<file path="src/rtl/alu_pkg.sv">
// Shared definitions for the ALU issue stage: widths, ALU opcodes, issue entry and buffer state.
package alu_pkg;
  localparam int DATA_WIDTH     = 32;
  localparam int REG_ADDR_WIDTH = 5;
  localparam int NUM_REGS       = 1 << REG_ADDR_WIDTH;

  typedef logic [2:0] aluop_t;
  localparam aluop_t ALUOP_AND = 3'b000;
  localparam aluop_t ALUOP_OR  = 3'b001;
  localparam aluop_t ALUOP_ADD = 3'b010;
  localparam aluop_t ALUOP_SUB = 3'b110;
  localparam aluop_t ALUOP_SLT = 3'b111;

  typedef enum logic [1:0] {
    BUF_EMPTY = 2'd0,
    BUF_ONE   = 2'd1,
    BUF_FULL  = 2'd2
  } buf_state_e;

  typedef struct packed {
    logic [REG_ADDR_WIDTH-1:0] rs1;
    logic [REG_ADDR_WIDTH-1:0] rs2;
    logic                      use_imm;
    logic [DATA_WIDTH-1:0]     a;
    logic [DATA_WIDTH-1:0]     b;
    aluop_t                    aluop;
    logic [REG_ADDR_WIDTH-1:0] rd;
  } issue_entry_t;

  // Refresh a held entry's source operands from the writeback bus; register 0 never matches.
  function automatic issue_entry_t held_forward(issue_entry_t e, logic byp_valid,
                                                logic [REG_ADDR_WIDTH-1:0] byp_rd,
                                                logic [DATA_WIDTH-1:0] byp_data);
    issue_entry_t r;
    r = e;
    if (byp_valid && (byp_rd != '0)) begin
      if (e.rs1 == byp_rd) r.a = byp_data;
      if (!e.use_imm && (e.rs2 == byp_rd)) r.b = byp_data;
    end
    return r;
  endfunction
endpackage

</file>
<file path="src/rtl/alu_issue_stage_if.sv">
// Decode-side, bypass and ALU-side signals of the issue stage. Both sides use valid/ready:
// a transfer happens on a rising edge where valid and ready are both high; valid never waits on ready.
interface alu_issue_stage_if;
  import alu_pkg::*;

  logic                      in_valid;
  logic                      in_ready;
  logic [REG_ADDR_WIDTH-1:0] in_rs1;
  logic [REG_ADDR_WIDTH-1:0] in_rs2;
  logic [DATA_WIDTH-1:0]     in_rs1_data;
  logic [DATA_WIDTH-1:0]     in_rs2_data;
  logic [DATA_WIDTH-1:0]     in_imm;
  logic                      in_use_imm;
  logic [2:0]                in_aluop;
  logic [REG_ADDR_WIDTH-1:0] in_rd;
  logic                      byp_valid;
  logic [REG_ADDR_WIDTH-1:0] byp_rd;
  logic [DATA_WIDTH-1:0]     byp_data;
  logic                      out_valid;
  logic                      out_ready;
  logic [DATA_WIDTH-1:0]     out_A;
  logic [DATA_WIDTH-1:0]     out_B;
  logic [2:0]                out_aluop;
  logic [REG_ADDR_WIDTH-1:0] out_rd;
  buf_state_e                dbg_state;

  modport master (
    output in_valid, in_rs1, in_rs2, in_rs1_data, in_rs2_data, in_imm, in_use_imm,
           in_aluop, in_rd, byp_valid, byp_rd, byp_data, out_ready,
    input  in_ready, out_valid, out_A, out_B, out_aluop, out_rd, dbg_state
  );

  modport slave (
    input  in_valid, in_rs1, in_rs2, in_rs1_data, in_rs2_data, in_imm, in_use_imm,
           in_aluop, in_rd, byp_valid, byp_rd, byp_data, out_ready,
    output in_ready, out_valid, out_A, out_B, out_aluop, out_rd, dbg_state
  );
endinterface

</file>
<file path="src/rtl/alu_issue_scoreboard.sv">
// Per-register busy table for the issue interlock; set wins over clear on the same index.
module alu_issue_scoreboard
  import alu_pkg::*;
(
  input  logic                      clk,
  input  logic                      rst,
  input  logic                      set_en,
  input  logic [REG_ADDR_WIDTH-1:0] set_idx,
  input  logic                      clr_en,
  input  logic [REG_ADDR_WIDTH-1:0] clr_idx,
  input  logic [REG_ADDR_WIDTH-1:0] query_a,
  input  logic [REG_ADDR_WIDTH-1:0] query_b,
  output logic                      busy_a,
  output logic                      busy_b
);
  logic [NUM_REGS-1:0] busy;

  always_ff @(posedge clk) begin
    if (rst) begin
      busy <= '0;
    end else begin
      if (clr_en && (clr_idx != '0)) busy[clr_idx] <= 1'b0;
      if (set_en && (set_idx != '0)) busy[set_idx] <= 1'b1;
    end
  end

  // Register 0 is never set, so its query is always clear.
  assign busy_a = busy[query_a];
  assign busy_b = busy[query_b];
endmodule

</file>
<file path="src/rtl/alu_issue_stage.sv">
// Two-entry skid buffer in front of the ALU with capture and held operand forwarding.
// Define ALU_ISSUE_SCOREBOARD_EN to add the busy-table interlock on the head entry.
module alu_issue_stage
  import alu_pkg::*;
(
  input  logic              clk,
  input  logic              rst,
  alu_issue_stage_if.slave  io
);
  buf_state_e   state;
  issue_entry_t head, skid, cap, head_fwd, skid_fwd;
  logic         head_busy, in_fire, out_fire;

  always_comb begin
    cap         = '0;
    cap.rs1     = io.in_rs1;
    cap.rs2     = io.in_rs2;
    cap.use_imm = io.in_use_imm;
    cap.aluop   = io.in_aluop;
    cap.rd      = io.in_rd;
    cap.a       = (io.byp_valid && (io.byp_rd == io.in_rs1) && (io.in_rs1 != '0))
                  ? io.byp_data : io.in_rs1_data;
    if (io.in_use_imm)
      cap.b = io.in_imm;
    else if (io.byp_valid && (io.byp_rd == io.in_rs2) && (io.in_rs2 != '0))
      cap.b = io.byp_data;
    else
      cap.b = io.in_rs2_data;
  end

  assign head_fwd = held_forward(head, io.byp_valid, io.byp_rd, io.byp_data);
  assign skid_fwd = held_forward(skid, io.byp_valid, io.byp_rd, io.byp_data);

`ifdef ALU_ISSUE_SCOREBOARD_EN
  logic busy_rs1, busy_rs2;

  alu_issue_scoreboard u_scoreboard (
    .clk     (clk),
    .rst     (rst),
    .set_en  (out_fire && (head.rd != '0)),
    .set_idx (head.rd),
    .clr_en  (io.byp_valid),
    .clr_idx (io.byp_rd),
    .query_a (head.rs1),
    .query_b (head.rs2),
    .busy_a  (busy_rs1),
    .busy_b  (busy_rs2)
  );

  assign head_busy = busy_rs1 || (!head.use_imm && busy_rs2);
`else
  assign head_busy = 1'b0;
`endif

  assign io.in_ready  = (state != BUF_FULL) && !rst;
  assign io.out_valid = (state != BUF_EMPTY) && !head_busy;
  assign io.out_A     = head.a;
  assign io.out_B     = head.b;
  assign io.out_aluop = head.aluop;
  assign io.out_rd    = head.rd;
  assign io.dbg_state = state;

  assign in_fire  = io.in_valid && io.in_ready;
  assign out_fire = io.out_valid && io.out_ready;

  // Held entries always take the forwarded value; a leaving head simply discards it.
  always_ff @(posedge clk) begin
    if (rst) begin
      state <= BUF_EMPTY;
      head  <= '0;
      skid  <= '0;
    end else begin
      head <= head_fwd;
      skid <= skid_fwd;
      case (state)
        BUF_EMPTY: begin
          if (in_fire) begin
            head  <= cap;
            state <= BUF_ONE;
          end
        end
        BUF_ONE: begin
          if (in_fire && out_fire) begin
            head <= cap;
          end else if (in_fire) begin
            skid  <= cap;
            state <= BUF_FULL;
          end else if (out_fire) begin
            state <= BUF_EMPTY;
          end
        end
        BUF_FULL: begin
          if (out_fire) begin
            head  <= skid_fwd;
            state <= BUF_ONE;
          end
        end
        default: state <= BUF_EMPTY;
      endcase
    end
  end
endmodule
</file>
<file path="src/flat_wrapper.sv">
// flat-port wrapper written by rule: the top's interface ports become plain ports
module alu_issue_stage_flat import alu_pkg::*;
  (clk, rst, io_in_valid, io_in_rs1, io_in_rs2, io_in_rs1_data, io_in_rs2_data, io_in_imm, io_in_use_imm, io_in_aluop, io_in_rd, io_byp_valid, io_byp_rd, io_byp_data, io_out_ready, io_in_ready, io_out_valid, io_out_A, io_out_B, io_out_aluop, io_out_rd, io_dbg_state);
  alu_issue_stage_if io_i ();
  input  logic clk;
  input  logic rst;
  input wire logic [$bits(io_i.in_valid)-1:0] io_in_valid;
  input wire logic [$bits(io_i.in_rs1)-1:0] io_in_rs1;
  input wire logic [$bits(io_i.in_rs2)-1:0] io_in_rs2;
  input wire logic [$bits(io_i.in_rs1_data)-1:0] io_in_rs1_data;
  input wire logic [$bits(io_i.in_rs2_data)-1:0] io_in_rs2_data;
  input wire logic [$bits(io_i.in_imm)-1:0] io_in_imm;
  input wire logic [$bits(io_i.in_use_imm)-1:0] io_in_use_imm;
  input wire logic [$bits(io_i.in_aluop)-1:0] io_in_aluop;
  input wire logic [$bits(io_i.in_rd)-1:0] io_in_rd;
  input wire logic [$bits(io_i.byp_valid)-1:0] io_byp_valid;
  input wire logic [$bits(io_i.byp_rd)-1:0] io_byp_rd;
  input wire logic [$bits(io_i.byp_data)-1:0] io_byp_data;
  input wire logic [$bits(io_i.out_ready)-1:0] io_out_ready;
  output wire logic [$bits(io_i.in_ready)-1:0] io_in_ready;
  output wire logic [$bits(io_i.out_valid)-1:0] io_out_valid;
  output wire logic [$bits(io_i.out_A)-1:0] io_out_A;
  output wire logic [$bits(io_i.out_B)-1:0] io_out_B;
  output wire logic [$bits(io_i.out_aluop)-1:0] io_out_aluop;
  output wire logic [$bits(io_i.out_rd)-1:0] io_out_rd;
  output wire logic [$bits(io_i.dbg_state)-1:0] io_dbg_state;
  assign io_i.in_valid = io_in_valid;
  assign io_i.in_rs1 = io_in_rs1;
  assign io_i.in_rs2 = io_in_rs2;
  assign io_i.in_rs1_data = io_in_rs1_data;
  assign io_i.in_rs2_data = io_in_rs2_data;
  assign io_i.in_imm = io_in_imm;
  assign io_i.in_use_imm = io_in_use_imm;
  assign io_i.in_aluop = io_in_aluop;
  assign io_i.in_rd = io_in_rd;
  assign io_i.byp_valid = io_byp_valid;
  assign io_i.byp_rd = io_byp_rd;
  assign io_i.byp_data = io_byp_data;
  assign io_i.out_ready = io_out_ready;
  assign io_in_ready = io_i.in_ready;
  assign io_out_valid = io_i.out_valid;
  assign io_out_A = io_i.out_A;
  assign io_out_B = io_i.out_B;
  assign io_out_aluop = io_i.out_aluop;
  assign io_out_rd = io_i.out_rd;
  assign io_dbg_state = io_i.dbg_state;
  alu_issue_stage u_core (.clk(clk), .rst(rst), .io(io_i));
endmodule
</file>
<file path="config.mk">
export PLATFORM = asap7
export DESIGN_NAME = alu_issue_stage_flat
export DESIGN_NICKNAME = d
export VERILOG_FILES = /design/src/rtl/alu_pkg.sv /design/src/rtl/alu_issue_stage_if.sv /design/src/rtl/alu_issue_scoreboard.sv /design/src/rtl/alu_issue_stage.sv /design/src/flat_wrapper.sv
export SDC_FILE = /design/constraint.sdc
export NUM_CORES = 1
export LEC_CHECK = 0
export BUFFER_PORTS_ARGS = -buffer_cell BUFx2_ASAP7_75t_R
export CORE_MARGIN = 1
export CORE_UTILIZATION = 62
export CORNER = BC
export DETAILED_ROUTE_END_ITERATION = 8
export PLACE_DENSITY = 0.88
export SETUP_SLACK_MARGIN = 20.0
export SKIP_LAST_GASP = 1
export SYNTH_ARGS = -nofsm -noshare
export SYNTH_HDL_FRONTEND = slang
export SYNTH_SLANG_ARGS = --single-unit
</file>
<file path="constraint.sdc">
# times in ps, capacitances in fF
create_clock -name clk -period 600 [get_ports clk]
set_input_delay 90 -clock clk [delete_from_list [all_inputs] [get_ports clk]]
set_output_delay 90 -clock clk [all_outputs]
set_load 10 [all_outputs]
</file>
==> reports/metrics.csv, run 1 <==
stage,metric,value,unit
outcome,status,"complete, no violations",
clocking,CTS tree,done,
detailed_routing,Remaining DRCs,0,
power_and_ir_drop,VDD IR max,0.00368,V
cells_and_area,"commonest non-fill, non-tap cell in the layout",AO21x1,
sta,final setup violation count,0,
placement,DP Wirelength,2860,µm
floorplanning,I/O pins,233,
critical_path,CP Data Arrival Time,484,ps
cells_and_area,share of layout cells above drive strength 1,0.355,
critical_path,Reg-to-Reg Start,u_core.io.dbg_state[0],
sta,Fmax,2340,MHz
power_and_ir_drop,Leak,117,nW
synthesis,"Distinct cells, synth",35,
placement,Final GP Congestion,0.565,
synthesis,Mapped Area,170,µm²
sta,skew final,4.72,ps
synthesis,sequential share of the synthesized area,0.288,
cells_and_area,nets,1658,
cells_and_area,Fill cells,1408,
clocking,clock slew at reported path FFs,15,ps
synthesis,post-synth top area cell,DFFHQNx1,
synthesis,count of mapped cells out of synthesis,1460,
clocking,Root Buffer,BUFx4,
global_routing,GRT Util Overall,0.153,
global_routing,M4 GRT Util,0.0519,
critical_path,RR Endpoint,u_core.io.out_B[26],
sta,Hold Slack,45.8,ps
critical_path,Critical Path Start,io_out_ready,
floorplanning,width of the die,18.6,µm
min_path,Hold Crit Class,in2reg,
floorplanning,Die Y,18.6,µm
critical_path,Crit Path Max Fanout,50,
sta,Final Cycle Share,0.711,
synthesis,yosys warns,1,
critical_path,Crit Path Category,in2reg,
synthesis,Synth area leaders,"DFFHQNx1 29%, AO21x1 13%, BUFx2 8.0%",
clocking,postcts setup bufs,0,
critical_path,Critical Path Start Type,primary input,
clocking,hold buffers post-CTS,0,
floorplanning,Core ar.,272,µm²
detailed_routing,WL per Instance,2.74,µm
detailed_routing,drt total wl,4490,µm
detailed_routing,routed vias,14415,
placement,Port Buf Inserts,232,
sta,Slew Limit Fails,0,
power_and_ir_drop,Power Density,6890,nW/µm²
clocking,Clock Latency Late Sink,64,ps
global_routing,gr busiest metal,M2,
floorplanning,die area,345,µm²
clocking,# clock sinks,168,
clocking,H-tree depth,4,
sta,final hold vios,0,
floorplanning,num rows,61,
detailed_routing,vias per std cell,8.82,
sta,Rel. slew slack,0.112,
sta,final setup TNS,0,ps
synthesis,Mapped Avg Cell Area,0.117,µm²
sta,Slew @ Worst Pin,284,ps
min_path,min-delay src,io_in_aluop[0],
synthesis,"Net Count, Synth",1617,
global_routing,"Remaining Overflow, GRT",0,
clocking,Post-CTS Resized,0,
global_routing,first-pass GRT wire length,6750,µm
synthesis,"FF+latch count, synth",168,
min_path,Hold Path Depth,2,
critical_path,R2R cell count,7,
synthesis,top-area cell type share of the netlist area,0.288,
cells_and_area,Final Core Density,0.663,
global_routing,largest net degree at the start of global routing,72,
critical_path,Critical Path Sink Type,flip-flop,
critical_path,critical path required time,657,ps
detailed_routing,1st-pass router iterations,4,
global_routing,vias in the first global route,13161,
sta,unrepaired setup endpoints after global routing,no,
detailed_routing,Routed Antenna Nets,0,
global_routing,M2 usage,0.344,
placement,Post-Place Worst Slack,123,ps
power_and_ir_drop,overall power,0.00124,W
job,maxcap violations,0,
clocking,clk buf depth,2,
floorplanning,Initial Utilization,0.626,
sta,min setup slack post-route,174,ps
critical_path,flop-to-flop setup slack,179,ps
clocking,Inserted Clock Buffers,17,
min_path,hold path endpoint,u_core.skid[5],
global_routing,M3 Resource Use GR,0.307,
cells_and_area,Antenna diodes,0,
cells_and_area,P&R area growth vs syn,5.89,%
sta,fin crit period,426,ps
cells_and_area,most frequent cells in the layout,"260 x AO21x1, 232 x BUFx2, 168 x DFFHQNx1",
detailed_routing,DRT iter0 DRCs,451,
==> area by class of cell <==
| cell class | count | area [µm²] | share of cell area |
|---|---|---|---|
| sequential | 168 | 49.0 | 0.272 |
| clock inverter | 7 | 0.919 | 0.00509 |
| tap | 122 | 3.56 | 0.0197 |
| clock buffer | 24 | 5.82 | 0.0322 |
| multi-input combinational | 971 | 98.8 | 0.548 |
| inverter | 100 | 4.39 | 0.0243 |
| timing repair buffer | 243 | 17.9 | 0.0994 |
==> registers in the layout, indices dropped and copies added, names as in the netlist <==
register	count
u_core.skid	83
u_core.io.out_A	32
u_core.io.out_B	32
u_core.head	11
u_core.io.out_rd	5
u_core.io.out_aluop	3
u_core.io.dbg_state	2
==> synthesized netlist by cell type (all sizes together) <==
master,instances
AO21,260
BUF,221
DFFHQN,168
NOR2,140
INV,100
AND3,66
OR2,63
OA21,56
OA211,52
AND4,48
AO32,39
AND5,34
OAI21,34
AO222,33
NAND2,30
OR3,29
OA22,19
AO221,14
AOI21,13
XOR2,12
AND2,10
XNOR2,9
OR4,4
AO22,3
OAI22,2
OR5,1
==> worst max-delay path: stages <==
cell and delay (ps):
BUFx2 47, NOR2x1 68, OR3x1 79, NAND2x2 117, OAI21x1 16, AO21x1 21, AO32x1 22
==> stage by stage <==
step           std cells  instance area [µm²]
5_1_grt             1635                  180
6_report            1635                  180
2_1_floorplan       1460                  170
4_1_cts             1635                  180
3_3_place_gp        1603                  174
3_5_place_dp        1604                  174
==> report_power, final <==
part / leakage [nW] / switching, W / total, W / internal, W
combinational: 83.6 / 0.000175 / 0.000296 / 0.000120
clock: 6.29 / 0.000184 / 0.000472 / 0.000288
sequential: 27.5 / 0.0000183 / 0.000476 / 0.000457
total: 117 / 0.000377 / 0.00124 / 0.000866
==> worst max-delay path by stage <==
stage	cells past startpoint	slack (ps)	endpoint
after floorplan	5	301	io_in_ready
after global placement	7	133	u_core.io.out_B[16]
after detailed placement	7	123	u_core.io.out_B[19]
after CTS	7	190	u_core.io.out_B[17]
after global routing	7	171	u_core.io.out_B[17]
final	7	174	u_core.io.out_B[26]
==> kinds of logic after synthesis <==
kind of cell           Yosys count  share of synthesized area
flip-flops                     168                      0.288
AND/OR/NAND/NOR                425                      0.231
XOR/XNOR                        21                     0.0199
buffers and inverters          321                      0.134
AO/OA/AOI/OAI                  525                      0.328
==> metal layers <==
layer,wire (µm),vias to the layer above
M1,-,5259
M5,199,2
M2,1430,7416
M3,2100,1512
M6,3,0
M7,0,-
M4,763,226
Power figures use the tool's default switching activity.
==> run 2, diff against run 1 <==
--- a/config.mk
+++ b/config.mk
@@ -5,12 +5,13 @@
 export SDC_FILE = /design/constraint.sdc
 export NUM_CORES = 1
 export LEC_CHECK = 0
+export ABC_AREA = 1
 export BUFFER_PORTS_ARGS = -buffer_cell BUFx2_ASAP7_75t_R
 export CORE_MARGIN = 1
-export CORE_UTILIZATION = 62
+export CORE_UTILIZATION = 59
 export CORNER = BC
 export DETAILED_ROUTE_END_ITERATION = 8
-export PLACE_DENSITY = 0.88
+export PLACE_DENSITY = 0.83
 export SETUP_SLACK_MARGIN = 20.0
 export SKIP_LAST_GASP = 1
 export SYNTH_ARGS = -nofsm -noshare
==> constraint.sdc (replaced) <==
# times in ps, capacitances in fF
create_clock -name clk -period 410 [get_ports clk]
set_input_delay 61.5 -clock clk [delete_from_list [all_inputs] [get_ports clk]]
set_output_delay 61.5 -clock clk [all_outputs]
set_load 10 [all_outputs]
==> run 2 against run 1 <==
Critical path type is now reg2out. Largest cell class unchanged. Sequential cell count is the same. Critical endpoint is now io_in_ready. Power grew 43%. Final cell count grew 20%.
==> reports/metrics.csv, run 2 <==
stage,metric,value,unit
detailed_routing,WL per Instance,2.42,µm
clocking,clock slew at reported path FFs,14,ps
synthesis,Mapped Avg Cell Area,0.116,µm²
clocking,Clock Latency Late Sink,66,ps
cells_and_area,Antenna diodes,0,
floorplanning,die area,429,µm²
sta,final setup violation count,0,
placement,Final GP Congestion,0.565,
critical_path,Crit Path Category,reg2out,
sta,Fmax,3280,MHz
global_routing,first-pass GRT wire length,7410,µm
critical_path,Critical-path top delay cell,DFFHQNx1,
critical_path,Crit Path Max Fanout,20,
detailed_routing,Remaining DRCs,0,
critical_path,CP Data Arrival Time,243,ps
clocking,hold buffers post-CTS,0,
cells_and_area,max FFs per register,83,
synthesis,Synth top cells by count,"259 x AOI21x1, 257 x OAI21x1, 185 x INVx1, 184 x BUFx2, 177 x NOR2x1",
synthesis,yosys warns,1,
sta,final hold vios,0,
critical_path,CP Cell Sequence,INVx1 -> NOR2x1 -> NOR2x1 -> BUFx2,
sta,skew final,5.70,ps
cells_and_area,most frequent cells in the layout,"259 x AOI21x1, 257 x OAI21x1, 231 x BUFx2",
synthesis,"FF+latch count, synth",168,
synthesis,most common cell in the netlist,AOI21x1,
synthesis,Post-synth ARST share,0,
outcome,status,"complete, no violations",
critical_path,Critical Path Sink Type,primary output,
detailed_routing,drt total wl,4740,µm
cells_and_area,nets,1967,
placement,placed instance area,211,µm²
floorplanning,width of the die,20.7,µm
detailed_routing,1st-pass router iterations,4,
detailed_routing,routed vias,15457,
cells_and_area,"Most flops, register",u_core.skid,
cells_and_area,Final Core Density,0.625,
clocking,H-tree depth,4,
synthesis,top-area cell type share of the netlist area,0.237,
critical_path,Critical Path Start Type,flip-flop,
placement,dpl cells,1929,
synthesis,count of mapped cells out of synthesis,1778,
power_and_ir_drop,overall power,0.00178,W
global_routing,"Remaining Overflow, GRT",0,
global_routing,GRT Util Overall,0.133,
cells_and_area,"commonest non-fill, non-tap cell in the layout",AOI21x1,
cells_and_area,share of layout cells above drive strength 1,0.277,
power_and_ir_drop,VDD IR max,0.00354,V
synthesis,Synth area leaders,"DFFHQNx1 24%, AOI21x1 15%, OAI21x1 14%",
floorplanning,Initial Utilization,0.594,
min_path,Hold Crit Class,in2reg,
critical_path,Reg-to-Reg Start,u_core.io.dbg_state[1],
critical_path,RR Endpoint,u_core.io.out_B[0],
placement,Port Buf Inserts,232,
critical_path,Critical Path Most Common Cell,NOR2x1,
critical_path,R2R cell count,8,
detailed_routing,DRT iter0 DRCs,269,
sta,fin crit period,305,ps
synthesis,Mapped Area,207,µm²
power_and_ir_drop,Power Density,8180,nW/µm²
floorplanning,Core ar.,348,µm²
sta,Final Cycle Share,0.743,
global_routing,M2 usage,0.297,
critical_path,crit-path max cell delay,55,ps
job,maxcap violations,0,
floorplanning,num rows,69,
cells_and_area,P&R area growth vs syn,5.19,%
clocking,# clock sinks,168,
power_and_ir_drop,Leak,135,nW
sta,final setup TNS,0,ps
synthesis,"Distinct cells, synth",31,
global_routing,M4 GRT Util,0.0418,
clocking,Post-CTS Resized,0,
detailed_routing,vias per std cell,7.88,
sta,Rel. slew slack,0.379,
synthesis,main flop type after synthesis,DFFHQNx1,
clocking,Root Buffer,BUFx4,
floorplanning,I/O pins,233,
synthesis,post-synth top area cell,DFFHQNx1,
critical_path,critical path required time,349,ps
min_path,min-delay src,io_in_rd[1],
cells_and_area,cell area after layout,218,µm²
global_routing,M3 Resource Use GR,0.280,
placement,DP Wirelength,3280,µm
sta,Slew @ Worst Pin,199,ps
critical_path,flop-to-flop setup slack,154,ps
floorplanning,Die Y,20.7,µm
global_routing,largest net degree at the start of global routing,84,
global_routing,gr busiest metal,M2,
clocking,CTS tree,done,
clocking,postcts setup bufs,0,
min_path,hold path endpoint,u_core.skid[1],
cells_and_area,fin cells,1961,
clocking,Inserted Clock Buffers,17,
synthesis,"Net Count, Synth",1935,
global_routing,vias in the first global route,14683,
min_path,Hold Path Depth,2,
detailed_routing,Routed Antenna Nets,0,
synthesis,sequential share of the synthesized area,0.237,
sta,unrepaired setup endpoints after global routing,no,
clocking,clk buf depth,2,
sta,Slew Limit Fails,0,
[run 2: cell types whose count changed in the layout (fill, tap and decap cells not counted), sizes merged, moves of 63 or more]
cell / delta
OR2: -63
AO21: -194
NAND3: +100
AOI21: +246
INV: +90
OAI21: +223
AND2: +108
[run 2: cells by family after synthesis]
group	synth area share
and+or+nand+nor	0.244
AOI/OAI and AO/OA	0.364
buffers and inverters	0.138
xor gates and xnor gates	0.0171
adders and majority gates	0.000634
DFF	0.237
[run 2: layer usage]
metal  share of wire  routed length, µm
M7                 0                  0
M6            0.0015                  7
M5             0.029                136
M4              0.13                627
M3              0.50               2370
M2              0.34               1600
[run 2: worst max path at each step]
| stage | startpoint | to | slack (ps) | cells past startpoint |
|---|---|---|---|---|
| after floorplan | io_byp_rd[4] | u_core.io.out_A[23] | 178 | 11 |
| after global placement | rst | u_core.io.out_B[9] | 112 | 10 |
| after detailed placement | rst | u_core.io.out_B[0] | 109 | 10 |
| after CTS | u_core.io.dbg_state[0] | io_in_ready | 103 | 4 |
| after global routing | u_core.io.dbg_state[0] | io_in_ready | 92 | 4 |
| final | u_core.io.dbg_state[0] | io_in_ready | 105 | 4 |
[run 2: final cells by class]
| type | count | area [µm²] |
|---|---|---|
| fillers | 1808 | 130 |
| multi-input cells | 1173 | 130 |
| flip-flops and latches | 168 | 49.0 |
| repair buffers | 262 | 20.4 |
| inverters | 188 | 8.35 |
| well taps | 138 | 4.02 |
| clock buffers | 19 | 3.92 |
| clock inverters | 13 | 2.35 |
[run 2: where the power goes]
group / leakage (nW) / switching [W] / internal, W
Clock: 4.77 / 0.000284 / 0.000293
Sequential: 27.6 / 0.0000160 / 0.000662
Combinational: 102 / 0.000343 / 0.000181
[run 2: critical path: cells and delay by family (launching register included)]
kind	cells	cell delay, ps
buf+inv	2	50
flops	1	55
simple gates	2	70
[run 2: stage by stage]
| step | hold slack, ps | setup slack, ps |
|---|---|---|
| 4_1_cts | 9.52 | 103 |
| 3_3_place_gp | 56.3 | 112 |
| 5_1_grt | 6.94 | 91.8 |
| 2_1_floorplan | 55.2 | 178 |
| 6_report | 10.7 | 105 |
| 3_5_place_dp | 56.8 | 109 |
==> run 3, diff against run 2 <==
--- a/config.mk
+++ b/config.mk
@@ -8,10 +8,10 @@
 export ABC_AREA = 1
 export BUFFER_PORTS_ARGS = -buffer_cell BUFx2_ASAP7_75t_R
 export CORE_MARGIN = 1
-export CORE_UTILIZATION = 59
+export CORE_UTILIZATION = 53
 export CORNER = BC
 export DETAILED_ROUTE_END_ITERATION = 8
-export PLACE_DENSITY = 0.83
+export PLACE_DENSITY = 0.79
 export SETUP_SLACK_MARGIN = 20.0
 export SKIP_LAST_GASP = 1
 export SYNTH_ARGS = -nofsm -noshare
==> constraint.sdc (replaced) <==
# times in ps, capacitances in fF
create_clock -name clk -period 256 [get_ports clk]
set_input_delay 38.4 -clock clk [delete_from_list [all_inputs] [get_ports clk]]
set_output_delay 38.4 -clock clk [all_outputs]
set_load 10 [all_outputs]
==> run 3 against run 2 <==
Register-to-register slack worse by 140 ps. Sequential share of layout area down 0.68 points. Sequential cell count unchanged. Clock skew down 0.98 ps. Clock power up 77%. Count of clock-buffer cells in the layout up 6. Hold slack worse by 8.8 ps. First-iteration DRC count up 3.7%. Highest routed layer is now M5.
==> reports/metrics.csv, run 3 (synthesis results as in run 2) <==
stage,metric,value,unit
global_routing,GRT Util Overall,0.127,
cells_and_area,P&R area growth vs syn,8.49,%
clocking,Inserted Clock Buffers,17,
sta,Slew @ Worst Pin,143,ps
clocking,CTS tree,done,
outcome,status,"complete, no violations",
clocking,clock slew at reported path FFs,16,ps
critical_path,critical path required time,306,ps
detailed_routing,drt total wl,5020,µm
critical_path,Critical Path Start Type,flip-flop,
sta,Hold Slack,1.86,ps
global_routing,largest net degree at the start of global routing,84,
min_path,Hold Path Depth,5,
critical_path,Crit Path Max Fanout,54,
cells_and_area,nets,2028,
critical_path,Critical Path Sink Type,flip-flop,
critical_path,R2R cell count,5,
detailed_routing,vias per std cell,7.77,
placement,DP Wirelength,3600,µm
placement,Port Buf Inserts,232,
min_path,min-delay src,io_in_rs1_data[5],
critical_path,flop-to-flop setup slack,12,ps
detailed_routing,1st-pass router iterations,6,
floorplanning,num rows,72,
job,maxcap violations,0,
detailed_routing,Remaining DRCs,0,
critical_path,CP Data Arrival Time,294,ps
sta,Fmax,4100,MHz
min_path,hold path endpoint,u_core.io.out_A[5],
floorplanning,width of the die,21.8,µm
floorplanning,Initial Utilization,0.540,
sta,Final Cycle Share,0.953,
cells_and_area,max FFs per register,83,
power_and_ir_drop,Power Density,13300,nW/µm²
floorplanning,I/O pins,233,
detailed_routing,routed vias,15758,
global_routing,first-pass GRT wire length,7780,µm
cells_and_area,"Most flops, register",u_core.skid,
sta,final setup TNS,0,ps
critical_path,Reg-to-Reg Start,u_core.io.dbg_state[1],
detailed_routing,Routed Antenna Nets,0,
detailed_routing,WL per Instance,2.47,µm
sta,final hold vios,0,
floorplanning,Core ar.,383,µm²
floorplanning,Die Y,21.8,µm
cells_and_area,Antenna diodes,0,
cells_and_area,most frequent cells in the layout,"261 x BUFx2, 259 x AOI21x1, 257 x OAI21x1",
sta,unrepaired setup endpoints after global routing,no,
clocking,H-tree depth,4,
clocking,Root Buffer,BUFx4,
clocking,# clock sinks,168,
clocking,clk buf depth,2,
sta,final setup violation count,0,
sta,fin crit period,244,ps
power_and_ir_drop,overall power,0.00298,W
placement,Final GP Congestion,0.571,
global_routing,"Remaining Overflow, GRT",0,
cells_and_area,Fill cells,1976,
detailed_routing,DRT iter0 DRCs,279,
cells_and_area,share of layout cells above drive strength 1,0.301,
critical_path,Crit Path Category,reg2reg,
floorplanning,die area,473,µm²
global_routing,vias in the first global route,14736,
clocking,Clock Latency Late Sink,65,ps
sta,skew final,4.72,ps
critical_path,RR Endpoint,u_core.skid[42],
cells_and_area,"commonest non-fill, non-tap cell in the layout",BUFx2,
power_and_ir_drop,VDD IR max,0.00701,V
sta,Rel. slew slack,0.552,
min_path,Hold Crit Class,in2reg,
power_and_ir_drop,Leak,143,nW
sta,Slew Limit Fails,0,
run 3: cell count changes in the layout (fill, tap and decap cells not counted), sizes merged:
cell | before | now
BUF | 281 | 348
CKINVDC | 5 | 0
INV | 196 | 195
run 3: worst max path at each step:
stage                           start                   to  depth (start not counted)
2_1_floorplan  u_core.io.dbg_state[1]  u_core.io.out_A[21]                          7
3_3_place_gp             io_byp_rd[2]  u_core.io.out_B[12]                         10
3_5_place_dp             io_byp_rd[2]  u_core.io.out_B[19]                         10
4_1_cts        u_core.io.dbg_state[0]          io_in_ready                          4
5_1_grt        u_core.io.dbg_state[0]          io_in_ready                          4
6_report       u_core.io.dbg_state[1]      u_core.skid[42]                          5
run 3: critical path, stage by stage, from the launching register on:
cell and delay (ps):
DFFHQNx1 52, AND3x1 29, AND3x4 36, BUFx24 30, OAI21x1 21, AOI21x1 12
run 3: through the flow:
step            util  instance area, µm²  cells  setup slack [ps]
5_1_grt        0.586                 224   2028              21.2
3_5_place_dp   0.564                 216   1965              10.8
3_3_place_gp   0.564                 216   1965              13.2
6_report       0.586                 224   2028              12.1
2_1_floorplan      -                 207   1778              26.4
4_1_cts        0.585                 224   2024              20.7
run 3: where the power goes:
group	total [W]	internal (W)	switching [W]
Sequential	0.00109	0.00106	0.0000255
Clock	0.00102	0.000603	0.000418
Combinational	0.000867	0.000309	0.000557
run 3: layout make-up:
type / instances / area, µm² / share of cell area
multi-input combinational: 1173 / 130 / 0.577
sequential: 168 / 49.0 / 0.218
clock inverter: 7 / 0.569 / 0.00253
clock buffer: 25 / 5.32 / 0.0237
timing repair buffer: 323 / 27.4 / 0.122
inverter: 188 / 8.35 / 0.0372
tap: 144 / 4.20 / 0.0187
run 3: routing by layer:
metal,global-route usage,vias to the layer above,wire [µm]
M1,-,5979,-
M7,0,-,0
M6,0,0,0
M2,0.288,8488,1730
M3,0.265,1157,2520
M5,0.0277,0,141
M4,0.0362,134,632
run 3: repair_timing:
action,CTS,global route
setup buffers,0,3
hold endpoints to repair,26,1
endpoints found under the setup margin,0,1
resized for setup,0,1
hold buffers,27,1
